## src/rtl/noc_pkg.sv

```systemverilog
// Shared NoC definitions: flit layout and endpoint-port FSM encoding.
package noc_pkg;

  localparam int unsigned FLIT_W     = 20;
  localparam int unsigned DEST_CL_HI = 19;
  localparam int unsigned DEST_CL_LO = 18;
  localparam int unsigned DEST_LO_HI = 17;
  localparam int unsigned DEST_LO_LO = 16;
  localparam int unsigned PAYLOAD_HI = 15;
  localparam int unsigned PAYLOAD_LO = 0;
  localparam int unsigned PAYLOAD_W  = PAYLOAD_HI - PAYLOAD_LO + 1;

  typedef enum logic [1:0] {
    StIdle  = 2'd0,
    StSend  = 2'd1,
    StStall = 2'd2
  } ep_state_e;

  // Endpoint state is a pure function of queue occupancy and credit availability.
  function automatic ep_state_e ep_next_state(input logic fifo_nonempty,
                                              input logic have_credit);
    if (!fifo_nonempty) begin
      return StIdle;
    end
    return have_credit ? StSend : StStall;
  endfunction

endpackage

```

## src/rtl/pe_tx_fifo.sv

```systemverilog
// Synchronous TX FIFO for the PE endpoint port; pushes into a full FIFO are dropped.
module pe_tx_fifo #(
  parameter int unsigned WIDTH = 20,
  parameter int unsigned DEPTH = 4,
  localparam int unsigned CntW = $clog2(DEPTH + 1)
) (
  input  logic            clk,
  input  logic            rst,
  input  logic            push,
  input  logic            pop,
  input  logic [WIDTH-1:0] wdata,
  output logic [WIDTH-1:0] head,
  output logic            full,
  output logic [CntW-1:0] count_next
);

  localparam int unsigned PtrW = $clog2(DEPTH);

  logic [WIDTH-1:0] mem_q [DEPTH];
  logic [PtrW-1:0]  wr_ptr_q, rd_ptr_q;
  logic [CntW-1:0]  count_q, count_d;
  logic             push_acc, pop_acc;

  assign full     = (count_q == CntW'(DEPTH));
  assign push_acc = push && !full;
  assign pop_acc  = pop && (count_q != '0);
  assign head     = mem_q[rd_ptr_q];

  always_comb begin
    count_d = count_q;
    if (push_acc && !pop_acc) begin
      count_d = count_q + CntW'(1);
    end else if (pop_acc && !push_acc) begin
      count_d = count_q - CntW'(1);
    end
  end

  // Post-edge occupancy, used by the owner to pick its next state.
  assign count_next = count_d;

  always_ff @(posedge clk or negedge rst) begin
    if (!rst) begin
      wr_ptr_q <= '0;
      rd_ptr_q <= '0;
      count_q  <= '0;
      for (int i = 0; i < int'(DEPTH); i++) begin
        mem_q[i] <= '0;
      end
    end else begin
      if (push_acc) begin
        mem_q[wr_ptr_q] <= wdata;
        wr_ptr_q        <= wr_ptr_q + PtrW'(1);
      end
      if (pop_acc) begin
        rd_ptr_q <= rd_ptr_q + PtrW'(1);
      end
      count_q <= count_d;
    end
  end

endmodule

```

## src/rtl/pe_endpoint_port.sv

```systemverilog
// PE-side router local port: credit-based TX injection and unconditional RX ejection.
// Optional destination check on RX enabled by defining PE_RX_DEST_CHECK_EN (adds rx_err).
module pe_endpoint_port #(
  parameter int unsigned FLIT_W     = noc_pkg::FLIT_W,
  parameter int unsigned FIFO_DEPTH = 4,
  parameter int unsigned CREDITS    = 4
) (
  input  logic              clk,
  input  logic              rst,
  input  logic [1:0]        my_cluster,
  input  logic [1:0]        my_local,
  input  logic              tx_push,
  input  logic [FLIT_W-1:0] tx_flit,
  output logic              tx_full,
  output logic [FLIT_W-1:0] dataout,
  output logic              out_valid,
  input  logic              ci,
  input  logic [FLIT_W-1:0] datain,
  input  logic              in_valid,
  output logic [15:0]       read,
  output logic [15:0]       rx_count,
  output logic              state,
  output logic              credit_err
`ifdef PE_RX_DEST_CHECK_EN
  ,
  output logic              rx_err
`endif
);

  import noc_pkg::*;

  localparam int unsigned CreditW = $clog2(CREDITS + 1);
  localparam int unsigned CntW    = $clog2(FIFO_DEPTH + 1);
  localparam logic [CreditW-1:0] CreditMax = CreditW'(CREDITS);

  ep_state_e             fsm_q, fsm_d;
  logic [CreditW-1:0]    credits_q, credits_d;
  logic                  credit_err_q, credit_err_d;
  logic [FLIT_W-1:0]     dataout_q, dataout_d;
  logic                  out_valid_q, out_valid_d;
  logic                  state_q, state_d;
  logic                  send;
  logic [FLIT_W-1:0]     fifo_head;
  logic [CntW-1:0]       fifo_count_next;
  logic [PAYLOAD_W-1:0]  read_q;
  logic [15:0]           rx_count_q;

  pe_tx_fifo #(
    .WIDTH (FLIT_W),
    .DEPTH (FIFO_DEPTH)
  ) u_tx_fifo (
    .clk        (clk),
    .rst        (rst),
    .push       (tx_push),
    .pop        (send),
    .wdata      (tx_flit),
    .head       (fifo_head),
    .full       (tx_full),
    .count_next (fifo_count_next)
  );

  // A send and a returned credit in the same cycle cancel out.
  always_comb begin
    credits_d    = credits_q;
    credit_err_d = credit_err_q;
    unique case ({send, ci})
      2'b10: credits_d = credits_q - CreditW'(1);
      2'b01: begin
        if (credits_q == CreditMax) begin
          credit_err_d = 1'b1;
        end else begin
          credits_d = credits_q + CreditW'(1);
        end
      end
      default: ;
    endcase
  end

  always_ff @(posedge clk or negedge rst) begin
    if (!rst) begin
      fsm_q <= StIdle;
    end else begin
      fsm_q <= fsm_d;
    end
  end

  always_comb begin
    fsm_d = ep_next_state(fifo_count_next != '0, credits_d != '0);
  end

  always_comb begin
    send        = (fsm_q == StSend);
    out_valid_d = send;
    dataout_d   = send ? fifo_head : dataout_q;
    state_d     = (fsm_d != StIdle);
  end

  always_ff @(posedge clk or negedge rst) begin
    if (!rst) begin
      credits_q    <= CreditMax;
      credit_err_q <= 1'b0;
      dataout_q    <= '0;
      out_valid_q  <= 1'b0;
      state_q      <= 1'b0;
    end else begin
      credits_q    <= credits_d;
      credit_err_q <= credit_err_d;
      dataout_q    <= dataout_d;
      out_valid_q  <= out_valid_d;
      state_q      <= state_d;
    end
  end

  always_ff @(posedge clk or negedge rst) begin
    if (!rst) begin
      read_q     <= '0;
      rx_count_q <= '0;
    end else if (in_valid) begin
      read_q     <= datain[PAYLOAD_HI:PAYLOAD_LO];
      rx_count_q <= rx_count_q + 16'd1;
    end
  end

`ifdef PE_RX_DEST_CHECK_EN
  logic rx_err_q;
  logic dest_mismatch;

  // Misrouted flits are still latched and counted; only the flag records them.
  assign dest_mismatch = in_valid && (datain[DEST_CL_HI:DEST_LO_LO] != {my_cluster, my_local});

  always_ff @(posedge clk or negedge rst) begin
    if (!rst) begin
      rx_err_q <= 1'b0;
    end else if (dest_mismatch) begin
      rx_err_q <= 1'b1;
    end
  end

  assign rx_err = rx_err_q;
`else
  logic unused_dest;
  assign unused_dest = ^{my_cluster, my_local, datain[DEST_CL_HI:DEST_LO_LO]};
`endif

  assign dataout    = dataout_q;
  assign out_valid  = out_valid_q;
  assign state      = state_q;
  assign credit_err = credit_err_q;
  assign read       = read_q;
  assign rx_count   = rx_count_q;

endmodule

```

## config.mk

```make
export PLATFORM = ihp-sg13g2
export DESIGN_NAME = pe_endpoint_port
export DESIGN_NICKNAME = d
export VERILOG_FILES = /design/src/rtl/noc_pkg.sv /design/src/rtl/pe_tx_fifo.sv /design/src/rtl/pe_endpoint_port.sv
export SDC_FILE = /design/constraint.sdc
export NUM_CORES = 1
export LEC_CHECK = 0
export ABC_AREA = 1
export BUFFER_PORTS_ARGS = -buffer_cell sg13g2_buf_4
export CAP_MARGIN = 10
export CORE_UTILIZATION = 31
export CTS_CLUSTER_DIAMETER = 100
export DETAILED_ROUTE_END_ITERATION = 12
export GPL_ROUTABILITY_DRIVEN = 0
export GPL_TIMING_DRIVEN = 0
export MAX_ROUTING_LAYER = Metal4
export PLACE_DENSITY = 0.54
export SYNTH_ARGS = -nofsm -noshare
export SYNTH_HDL_FRONTEND = slang
export SYNTH_HIERARCHICAL = 1
export SYNTH_SLANG_ARGS = --single-unit
```

## constraint.sdc

```tcl
create_clock -name clk -period 1.6 [get_ports clk]
set_input_delay 0.24 -clock clk [delete_from_list [all_inputs] [get_ports clk]]
set_output_delay 0.24 -clock clk [all_outputs]
set_load 0.005 [all_outputs]
```

* Yosys cells after proc, flatten, opt, wreduce, memory -nomap -nowiden
Cells that the tools add are included.
Storage, ports and cells: register bits 147, bits of input ports 49, output and inout port bits 56, word-level logic and storage cells 57
Operators by class: add/subtract/negate cells 7, $lt $le $gt $ge 3, equal/unequal tests 5, mux-type cells 12, bitwise operators 2, reductions and logical operators 13
Operator list (number):
- bitwise mux 80 bit | 1
- 2-to-1 mux 20 bit | 3
- binary-select mux 20 bit (select 2 bit) | 1
- demux 20 bit (select 2 bit) | 1
- adder 16 x 1 -> 16 bit (second input constant) | 1
- 2-to-1 mux 3 bit | 3
- nonzero test 3 bit | 3
- adder 3 x 1 -> 3 bit (second input constant) | 2
- equality test 3 bit (second input constant) | 2
- >= comparator 3 bit (second input constant) | 2
- NOT 2 -> 3 bit | 2
- case mux 3 bit (2 select lines) | 1
- subtractor 3 x 1 -> 3 bit (second input constant) | 2
- logical AND 1 bit | 5
- adder 2 x 1 -> 2 bit (second input constant) | 2
- equality test 2 x 1 -> 1 bit (second input constant) | 2
- 2-to-1 mux 2 bit | 2
- logical NOT 1 bit | 3
- less-than comparator 3 x 1 -> 1 bit (second input constant) | 1
- equality test 2 bit (second input constant) | 1
- AND reduction 2 bit | 1
- nonzero test 2 bit | 1

* Depth between registers and ports, before layout
Gate-level depths: netlist of the first run.
word-level depth 10, depth in mapped cells 12, gate-level depth less buffers 11

* Hierarchy
Netlist of the first run, hierarchy kept.
By module, submodules not included:
- pe_tx_fifo | times used 1, cells an instance 442, area an instance 7895.5 µm², sequential area each 4262.0 µm²
- pe_endpoint_port | times used 1, cells an instance 174, area an instance 4327.3 µm², sequential area each 2939.3 µm²

* Worst setup path after synthesis of the first run
No wires, ideal clock.
path type input -> register, start point input in_valid, end point register rx_count_q[15] (netlist: rx_count[15]), setup time 0.122 ns, data arrival time 1.323 ns, data required time 1.478 ns, slack 0.155 ns, cell stages on the path 9, buffers on the path 1, cell sequence buf_16 > nand2_2 > nor3_2 > nand4_1 > nor3_2 > nand3_1 > nor3_2 > nand3_1 > xnor2_1
RTL lines:
- start: declaration | line pe_endpoint_port.sv:19 | input logic in_valid,
- end signal: assignment | line pe_endpoint_port.sv:120 | rx_count_q <= rx_count_q + 16'd1;
- end: declaration | line pe_endpoint_port.sv:46 | logic [15:0] rx_count_q;

* Worst setup path after layout of the first run
start point register rx_count_q[0] (netlist: rx_count[0]), end point register rx_count_q[15] (netlist: rx_count[15])
Between the ends: word-level cells in the longest chain between the ends 1
RTL lines (line):
- adder 16 x 1 -> 16 bit | pe_endpoint_port.sv:120
Every way passes these cells. A chain may end at the register's enable or synchronous reset.

==> impl_metrics.tcl, run 1 <==
set metrics [dict create \
    ys_seq_area_frac 0.589 \
    power_leakage_nw 1580 \
    drtIter0Drc 186 \
    pre_cts_ws_ns -0.230 \
    tap_cells 0 \
    wl_per_cell_um 31.0 \
    synth_mux_area_frac 0.0534 \
    hpwl_mm 19.5 \
    p_sw_mw 3.96 \
    avgSynthCellArea_um2 19.8 \
    max_stage_delay_ns 0.22 \
    first_pass_iters 4 \
    worst_slack_ns 0.0803 \
    die_area_um2 54600 \
    grt_pass1_wl_mm 39.1 \
    viasPerCell 5.92 \
    path_buf_inv 0 \
    fp.dieH_um 234 \
    n_antenna_cell 0 \
    r2r-start "rx_count[0]$_DFFE_PN0P_" \
    synth_comb_area_leader "simple AND/OR/NAND/NOR gates" \
    max_freq_ghz 0.658 \
    synth_cell_type_count 27 \
    place_area_um2 14000 \
    r2r_slack_ns 0.08 \
    area_growth_pct 28.5 \
    synth_xor_area_frac 0.0178 \
    hold_end "rx_count[1]$_DFFE_PN0P_" \
    nNetsFinal 879 \
    period_share 0.950 \
    cts_buffers 49 \
    antenna_found_initial 0 \
    final_hold_viol_count 0 \
    placed_cells 771 \
    boundaryPins 105 \
    drcViolationCount 0 \
    htreeDepth 5 \
    ys_ff_latch 147 \
    rows 52 \
    crit_top_cell "nor3_2" \
    yosys.area_share.simple 0.134 \
    drive_above_1_share 0.312 \
    cts_buffer_depth 3 \
    setup-tns-final_ns 0 \
    instances_no_fill 841 \
    top_layer_used "Metal4" \
    crit_path_start_kind "register" \
    rsz0062_at_grt "true" \
    synth_cells 616 \
    stdcell_area_um2 15700 \
    critPathKind "reg2reg" \
    final_util 0.403 \
    reg2reg_to "rx_count[15]$_DFFE_PN0P_" \
    peakVddDrop_uv 25400 \
    ant_nets 0 \
    cts_sinks 147 \
    syn_nets 665 \
    cp_slowest_cell "nand3_1" \
    total_power_mw 16.0 \
    synth-compound-area-share 0.121 \
    grt_overflow 0 \
    critPathTopFamily "simple AND/OR/NAND/NOR gates" \
    slew_violations 0 \
    switching_share 0.247 \
    crit_chain "nand2_2, nor3_2, nand4_1, nor3_2, nand3_1, nor3_2, nand3_1, xnor2_1" \
    die_x_um 234 \
    ys_warn_count 4 \
    grt_start_max_net_pins 17 \
    whs_ns 0.0580 \
    worstRegToRegCells 8 \
    required_ns 1.85 \
    grt_pass1_vias 5470 \
    drv_fanout 1 \
    wl_metal2_mm 13.5 \
    start_util 0.314 \
    slew_headroom 0.873 \
    totalWireLength_mm 26.0 \
    fin_skew_ns 0.00501 \
    crit_path_max_fanout 5 \
    cap_violations 0 \
    layout_min_cycle_time_ns 1.52 \
    finalSetupViolCount 0 \
    netlist_area_um2 12200 \
    worstMarginPinSlew_ns 0.319 \
    root_buffer "buf_8" \
    portBuffers 95 \
    end_kind "register" \
    clk_pin_slew_ns 0.02 \
    whs_path_depth 3 \
    status "finished with violations" \
    vias 4976 \
    pwr-share-comb 0.254 \
    pwr-share-clk 0.269 \
    min-delay-start "in_valid" \
    wl_metal4_um 128 \
    core_um2 39000 \
    pwr_density_cell_nw_per_um2 1020 \
    holdCritPathClass "in2reg" \
    metal3_length_mm 12.4 \
    seqPwrFrac 0.477 \
    clock_latency_ns 0.37 \
    intPower_mw 12.0 \
    gr-usage-all-layers 0.0883 \
    violations "max-fanout violations" \
    cts_tree "built" \
    arrival_ns 1.77 \
]
[layout by cell type (no fill, tap or decap), types with 4 or more instances in the layout]
cell type	synthesis	routed
buf_4	4	99
dfrbpq_1	147	144
xnor2_1	11	11
buf_16	9	25
nor3_2	3	4
inv_1	48	61
a22oi_1	21	21
nor2_1	12	12
nand2_1	60	58
a21oi_1	49	49
buf_8	8	42
buf_1	14	80
nand3_1	10	10
xor2_1	4	4
o21ai_1	84	84
mux2_1	36	36
nand2_2	81	83
[per-layer routing]
layer,up-vias,GRT usage
Metal1,2612,-
Metal2,2333,0.146
Metal3,31,0.112
Metal4,0,0
Metal5,-,-
[registers in the layout, indices dropped and copies added, names as in the netlist]
register,cells
credit_err,1
read,16
state,1
rx_count,16
u_tx_fifo/mem_q,80
u_tx_fifo/rd_ptr_q,2
out_valid,1
credits_q,3
fsm_q,2
u_tx_fifo/wr_ptr_q,2
u_tx_fifo/count_q,3
dataout,20
[how the worst max path moves through the flow]
stage	from	to	slack, ns	cells past startpoint
after global placement	fsm_q[0]$_DFF_PN0_	fsm_q[1]$_DFF_PN0_	-0.11	10
final	rx_count[0]$_DFFE_PN0P_	rx_count[15]$_DFFE_PN0P_	0.08	8
after floorplan	in_valid	rx_count[15]$_DFFE_PN0P_	0.15	9
after global routing	rx_count[0]$_DFFE_PN0P_	rx_count[15]$_DFFE_PN0P_	-0.06	8
after detailed placement	fsm_q[0]$_DFF_PN0_	fsm_q[1]$_DFF_PN0_	-0.23	12
after CTS	rx_count[0]$_DFFE_PN0P_	rx_count[14]$_DFFE_PN0P_	0.03	9
[worst register-to-register path, stage delays in order (launching register included)]
cell	delay (ns)
dfrbpq_2	0.20
nand2_2	0.06
nor3_2	0.11
nand4_1	0.18
nor3_2	0.17
nand3_1	0.22
nor3_2	0.22
nand3_1	0.14
xnor2_1	0.10
[Yosys cell counts (all sizes together)]
| master | count | area [um^2] |
|---|---|---|
| a21o | 1 | 12.7 |
| a21oi | 50 | 459 |
| a221oi | 1 | 14.5 |
| a22oi | 21 | 228 |
| and2 | 1 | 9.07 |
| buf | 37 | 775 |
| dfrbpq | 147 | 7200 |
| inv | 48 | 261 |
| mux2 | 36 | 653 |
| nand2 | 141 | 1320 |
| nand2b | 1 | 9.07 |
| nand3 | 10 | 90.7 |
| nand4 | 1 | 10.9 |
| nor2 | 13 | 98.0 |
| nor2b | 3 | 27.2 |
| nor3 | 6 | 76.2 |
| o21ai | 84 | 762 |
| xnor2 | 11 | 160 |
| xor2 | 4 | 58.1 |
[layout make-up]
class	count	area, um^2
fill	2368	23300
sequential	147	7210
multi-input combinational	384	4000
timing repair buffer	163	1890
clock buffer	49	1500
buffer	37	775
inverter	48	261
clock inverter	13	70.8
[cell families after synthesis]
family / count (synthesis)
buffers and inverters: 85
multiplexers: 36
XOR/XNOR: 15
flip-flops: 147
AO/OA/AOI/OAI: 157
AND/OR/NAND/NOR: 176
[power by group through the flow]
stage	logic [mW]	clock network (mW)	registers (mW)
floorplan	2.50	0	7.54
global placement	3.80	0	7.67
detailed placement	4.05	0	7.66
CTS	4.07	4.35	7.64
global route	4.51	4.52	7.74
finish	4.07	4.30	7.63
[repair_timing]
action,CTS,global route
gates resized for setup,4,7
endpoints found under the setup margin,6,6
setup buffers,1,7
pin swaps,0,5
hold buffers,0,0
Power figures use the tool's default switching activity.
==> inputs of run 2 (changes only) <==
--- a/config.mk
+++ b/config.mk
@@ -6,16 +6,16 @@
 export NUM_CORES = 1
 export LEC_CHECK = 0
 export ABC_AREA = 1
-export BUFFER_PORTS_ARGS = -buffer_cell sg13g2_buf_4
 export CAP_MARGIN = 10
 export CORE_UTILIZATION = 31
-export CTS_CLUSTER_DIAMETER = 100
 export DETAILED_ROUTE_END_ITERATION = 12
+export DONT_BUFFER_PORTS = 1
 export GPL_ROUTABILITY_DRIVEN = 0
 export GPL_TIMING_DRIVEN = 0
 export MAX_ROUTING_LAYER = Metal4
-export PLACE_DENSITY = 0.54
+export PLACE_DENSITY = 0.51
 export SYNTH_ARGS = -nofsm -noshare
 export SYNTH_HDL_FRONTEND = slang
 export SYNTH_HIERARCHICAL = 1
 export SYNTH_SLANG_ARGS = --single-unit
+export TNS_END_PERCENT = 100
==> run 2 against run 1 <==
Effect of this change: the run ends with negative hold slack, max-fanout violations unresolved; hold slack got worse by 0.066 ns; combinational power fell by 15%; design area is 8.7% lower; sequential power increased by 1%; critical path type unchanged; critical endpoint unchanged; largest power group unchanged.
==> impl_metrics.tcl, run 2 (synthesis gave the netlist of run 1 again) <==
set metrics [dict create \
    ant_nets 0 \
    wl_metal4_um 130 \
    wl_per_cell_um 34.6 \
    finalSetupViolCount 0 \
    max_stage_delay_ns 0.24 \
    violations "negative hold slack, max-fanout violations" \
    drtIter0Drc 243 \
    boundaryPins 105 \
    cp_slowest_cell "dfrbpq_1" \
    cts_buffers 49 \
    totalWireLength_mm 25.3 \
    slew_headroom 0.875 \
    root_buffer "buf_8" \
    setup-tns-final_ns 0 \
    cts_sinks 147 \
    drv_fanout 1 \
    metal3_length_mm 11.7 \
    critPathTopFamily "simple AND/OR/NAND/NOR gates" \
    grt_start_max_net_pins 148 \
    htreeDepth 5 \
    critPathKind "reg2reg" \
    drcViolationCount 0 \
    gr-usage-all-layers 0.0858 \
    regMostFlops "u_tx_fifo/mem_q" \
    status "finished with violations" \
    worstMarginPinSlew_ns 0.312 \
    slew_violations 0 \
    peakVddDrop_uv 12900 \
    cts_buffer_depth 3 \
    cap_violations 0 \
    mostFrequentLayoutCells "dfrbpq_1 (147), o21ai_1 (84), nand2_2 (82)" \
    top_layer_used "Metal4" \
    pwr_density_cell_nw_per_um2 1080 \
    r2r-start "rx_count[0]$_DFFE_PN0P_" \
    drive_above_1_share 0.223 \
    layout_min_cycle_time_ns 1.47 \
    crit_path_start_kind "register" \
    grt_pass1_wl_mm 38.0 \
    cts_tree "built" \
    grt_overflow 0 \
    holdCritPathClass "in2async" \
    clock_latency_ns 0.37 \
    clk_pin_slew_ns 0.03 \
    crit_chain "nand2_2, nor3_2, nand4_1, buf_2, nor3_2, nand3_1, nor3_2, nand3_1, xnor2_1" \
    arrival_ns 1.71 \
    die_area_um2 54600 \
    whs_ns -0.00798 \
    grt_pass1_vias 5098 \
    viasPerCell 6.35 \
    final_common_cell "dfrbpq_1" \
    max_freq_ghz 0.680 \
    largest_reg_flops 80 \
    power_leakage_nw 1650 \
    n_antenna_cell 0 \
    area_growth_pct 17.4 \
    crit_path_max_fanout 5 \
    cp-startpoint "rx_count[0]$_DFFE_PN0P_" \
    portBuffers 0 \
    final_util 0.368 \
    end_kind "register" \
    core_um2 39000 \
    nNetsFinal 769 \
    required_ns 1.84 \
    fp.dieH_um 234 \
    fin_skew_ns 0.00563 \
    crit_top_cell "nor3_2" \
    first_pass_iters 4 \
    final_hold_viol_count 12 \
    start_util 0.314 \
    period_share 0.920 \
    vias 4640 \
    die_x_um 234 \
    rows 52 \
    tap_cells 0 \
    rsz0062_at_grt "true" \
    antenna_found_initial 0 \
    path_buf_inv 1 \
    hpwl_mm 18.4 \
    wl_metal2_mm 13.5 \
]
run 2: cell count changes in the layout (fill, tap and decap cells not counted), sizes merged:
cell / change
buf: -126
dlygate4sd3: +16
run 2: metal layers:
| layer | up-vias | global-route usage |
|---|---|---|
| Metal2 | 2203 | 0.147 |
| Metal1 | 2391 | - |
| Metal4 | 0 | 0 |
| Metal5 | - | - |
| Metal3 | 46 | 0.105 |
run 2: power by group:
group / switching, mW / internal, mW / total (mW)
clock: 1.29 / 2.98 / 4.28
sequential: 0.696 / 7.03 / 7.73
combinational: 1.85 / 1.60 / 3.45
total: 3.84 / 11.6 / 15.5
run 2: final timing paths:
check	end	slack, ns	cells past startpoint
max in group asynchronous	u_tx_fifo/mem_q[20]$_DFFE_PN0P_	1.50	0
worst min register to register	u_tx_fifo/mem_q[10]$_DFFE_PN0P_	0.28	2
worst min-delay path	u_tx_fifo/mem_q[71]$_DFFE_PN0P_	-0.008	0
worst max-delay path	rx_count[15]$_DFFE_PN0P_	0.13	9
worst max register to register	rx_count[15]$_DFFE_PN0P_	0.13	9
min in group clk	u_tx_fifo/mem_q[2]$_DFFE_PN0P_	0.05	2
run 2: final cells by class:
| cell class | count | area, um^2 |
|---|---|---|
| Fill cell | 2423 | 24600 |
| Sequential cell | 147 | 7200 |
| Multi-Input combinational cell | 384 | 3990 |
| Clock buffer | 49 | 1500 |
| Buffer | 37 | 782 |
| Timing Repair Buffer | 53 | 533 |
| Inverter | 48 | 261 |
| Clock inverter | 13 | 70.8 |
run 2: what timing repair did:
item | in CTS | in global routing
gates resized for setup | 4 | 1
hold buffers | 16 | 0
endpoints found under the hold margin | 16 | 0
setup endpoints to repair | 7 | 4
setup buffers | 1 | 4
pin swaps | 1 | 2
run 2: through the flow:
stage	power (mW)	hold WS (ns)	std cells	area (um^2)	setup slack, ns
floorplan	10.0	0.268	616	12200	0.155
global route	16.2	0.0141	731	14300	-0.0214
detailed placement	11.2	0.280	649	12500	-0.286
CTS	15.6	0.00549	727	14300	0.0420
finish	15.5	-0.00798	731	14300	0.129
global placement	10.9	0.277	616	12200	-0.125
run 2: worst reg2reg max path, stage by stage, from the launching register on:
cell and delay [ns]:
dfrbpq_1 0.24, nand2_2 0.09, nor3_2 0.10, nand4_1 0.10, buf_2 0.11, nor3_2 0.14, nand3_1 0.15, nor3_2 0.18
nand3_1 0.13, xnor2_1 0.11
==> inputs of run 3 (changes only) <==
--- a/config.mk
+++ b/config.mk
@@ -7,13 +7,14 @@
 export LEC_CHECK = 0
 export ABC_AREA = 1
 export CAP_MARGIN = 10
-export CORE_UTILIZATION = 31
+export CORE_MARGIN = 24
+export CORE_UTILIZATION = 30
 export DETAILED_ROUTE_END_ITERATION = 12
 export DONT_BUFFER_PORTS = 1
 export GPL_ROUTABILITY_DRIVEN = 0
 export GPL_TIMING_DRIVEN = 0
 export MAX_ROUTING_LAYER = Metal4
-export PLACE_DENSITY = 0.51
+export PLACE_DENSITY = 0.5
 export SYNTH_ARGS = -nofsm -noshare
 export SYNTH_HDL_FRONTEND = slang
 export SYNTH_HIERARCHICAL = 1
==> run 3 against run 2 <==
Effect of this change: the run still ends with negative hold slack, max-fanout violations unresolved; worst setup slack improved by 0.021 ns; sequential power about the same; largest cell class unchanged; power increased by 0.62%; via count increased by 3.0%; critical endpoint unchanged.
==> impl_metrics.tcl, run 3 (synthesis gave the netlist of run 1 again) <==
set metrics [dict create \
    status "finished with violations" \
    violations "negative hold slack, max-fanout violations" \
    critPathTopFamily "simple AND/OR/NAND/NOR gates" \
    cp-startpoint "rx_count[0]$_DFFE_PN0P_" \
    fp.dieH_um 250 \
    arrival_ns 1.69 \
    wl_metal4_um 687 \
    rows 52 \
    slew_violations 0 \
    max_stage_delay_ns 0.21 \
    worstMarginPinSlew_ns 0.316 \
    grt_start_max_net_pins 148 \
    worstRegToRegCells 8 \
    die_x_um 250 \
    rsz0062_at_grt "true" \
    drcViolationCount 0 \
    endpoint "rx_count[15]$_DFFE_PN0P_" \
    slew_headroom 0.874 \
    vias 4780 \
    regMostFlops "u_tx_fifo/mem_q" \
    setup-tns-final_ns 0 \
    cts_tree "built" \
    clk_pin_slew_ns 0.03 \
    place_area_um2 12500 \
    reg2reg_to "rx_count[15]$_DFFE_PN0P_" \
    r2r_slack_ns 0.15 \
    stdcell_area_um2 14400 \
    antenna_found_initial 0 \
    layout_min_cycle_time_ns 1.45 \
    finalSetupViolCount 0 \
    gr-usage-all-layers 0.0791 \
    end_kind "register" \
    crit_top_cell "nor3_2" \
    hpwl_mm 19.5 \
    num-fill-cells 2468 \
    tap_cells 0 \
    crit_path_start_kind "register" \
    crit_path_max_fanout 5 \
    clock_latency_ns 0.37 \
    nNetsFinal 771 \
    critPathKind "reg2reg" \
    power_leakage_nw 1680 \
    max_freq_ghz 0.690 \
    worst_slack_ns 0.150 \
    period_share 0.906 \
    drtIter0Drc 237 \
    grt_pass1_wl_mm 39.5 \
    pre_cts_ws_ns -0.509 \
    r2r-start "rx_count[0]$_DFFE_PN0P_" \
    cts_buffers 49 \
    boundaryPins 105 \
    drive_above_1_share 0.226 \
    first_pass_iters 5 \
    root_buffer "buf_8" \
    peakVddDrop_uv 55600 \
    cts_buffer_depth 3 \
    holdCritPathClass "in2async" \
    final_hold_viol_count 1 \
    ant_nets 0 \
    totalWireLength_mm 26.6 \
    cts_sinks 147 \
    cap_violations 0 \
    htreeDepth 5 \
    core_um2 39600 \
    mostFrequentLayoutCells "dfrbpq_1 (144), o21ai_1 (84), nand2_2 (83)" \
    cp_slowest_cell "dfrbpq_2" \
    required_ns 1.84 \
    instances_no_fill 733 \
    metal3_length_mm 12.2 \
    die_area_um2 62400 \
    viasPerCell 6.52 \
    path_buf_inv 0 \
    crit_chain "nand2_2, nor3_2, nand4_1, nor3_2, nand3_1, nor3_2, nand3_1, xnor2_1" \
    whs_ns -0.00785 \
    top_layer_used "Metal4" \
    final_common_cell "dfrbpq_1" \
    grt_overflow 0 \
    area_growth_pct 17.7 \
    portBuffers 0 \
    fin_skew_ns 0.00537 \
    path_depth 8 \
    largest_reg_flops 80 \
    placed_cells 649 \
    wl_metal2_mm 13.7 \
    n_antenna_cell 0 \
    drv_fanout 1 \
    grt_pass1_vias 5123 \
    pwr_density_cell_nw_per_um2 1080 \
    start_util 0.308 \
    wl_per_cell_um 36.3 \
]
run 3: layout make-up:
| type | count | area (um^2) | area share |
|---|---|---|---|
| Sequential cell | 147 | 7210 | 0.501 |
| Multi-Input combinational cell | 384 | 4000 | 0.278 |
| Clock buffer | 49 | 1500 | 0.105 |
| Buffer | 37 | 791 | 0.0550 |
| Timing Repair Buffer | 55 | 552 | 0.0384 |
| Inverter | 48 | 261 | 0.0182 |
| Clock inverter | 13 | 70.8 | 0.00492 |
run 3: worst min-delay path by stage:
| stage | from | endpoint | slack (ns) | cells after the start |
|---|---|---|---|---|
| after detailed placement | u_tx_fifo/mem_q[60]$_DFFE_PN0P_ | u_tx_fifo/mem_q[60]$_DFFE_PN0P_ | 0.28 | 2 |
| final | rst | u_tx_fifo/mem_q[74]$_DFFE_PN0P_ | -0.008 | 0 |
| after global placement | u_tx_fifo/mem_q[25]$_DFFE_PN0P_ | u_tx_fifo/mem_q[25]$_DFFE_PN0P_ | 0.28 | 2 |
| after floorplan | rx_count[15]$_DFFE_PN0P_ | rx_count[15]$_DFFE_PN0P_ | 0.27 | 1 |
| after CTS | tx_flit[9] | u_tx_fifo/mem_q[29]$_DFFE_PN0P_ | 0.01 | 2 |
| after global routing | tx_flit[9] | u_tx_fifo/mem_q[9]$_DFFE_PN0P_ | 0.01 | 2 |
run 3: report_power, final:
part / total (mW) / internal (mW) / switching (mW)
clock network: 4.30 / 2.99 / 1.32
logic: 3.50 / 1.63 / 1.88
registers: 7.74 / 7.04 / 0.705
total: 15.5 / 11.6 / 3.90
run 3: through the flow:
| step | total power, mW | hold WS (ns) | util |
|---|---|---|---|
| after global placement | 10.9 | 0.276 | 0.308 |
| after floorplan | 10.0 | 0.268 | - |
| after detailed placement | 11.2 | 0.280 | 0.315 |
| after global routing | 16.3 | 0.0115 | 0.363 |
| final | 15.5 | -0.00785 | 0.363 |
| after CTS | 15.6 | 0.0142 | 0.361 |
run 3: per-layer routing:
metal | vias to the layer above | GRT usage
Metal1 | 2403 | -
Metal2 | 2270 | 0.138
Metal3 | 107 | 0.0943
Metal4 | 0 | 0.000557
Metal5 | - | -
run 3: what timing repair did:
| action | in CTS | in global routing |
|---|---|---|
| gates cloned | 0 | 0 |
| endpoints found under the hold margin | 16 | 0 |
| pin swaps | 1 | 4 |
| setup buffers | 2 | 5 |
| resized for setup | 5 | 6 |
| hold buffers | 16 | 0 |
| endpoints found under the setup margin | 12 | 7 |
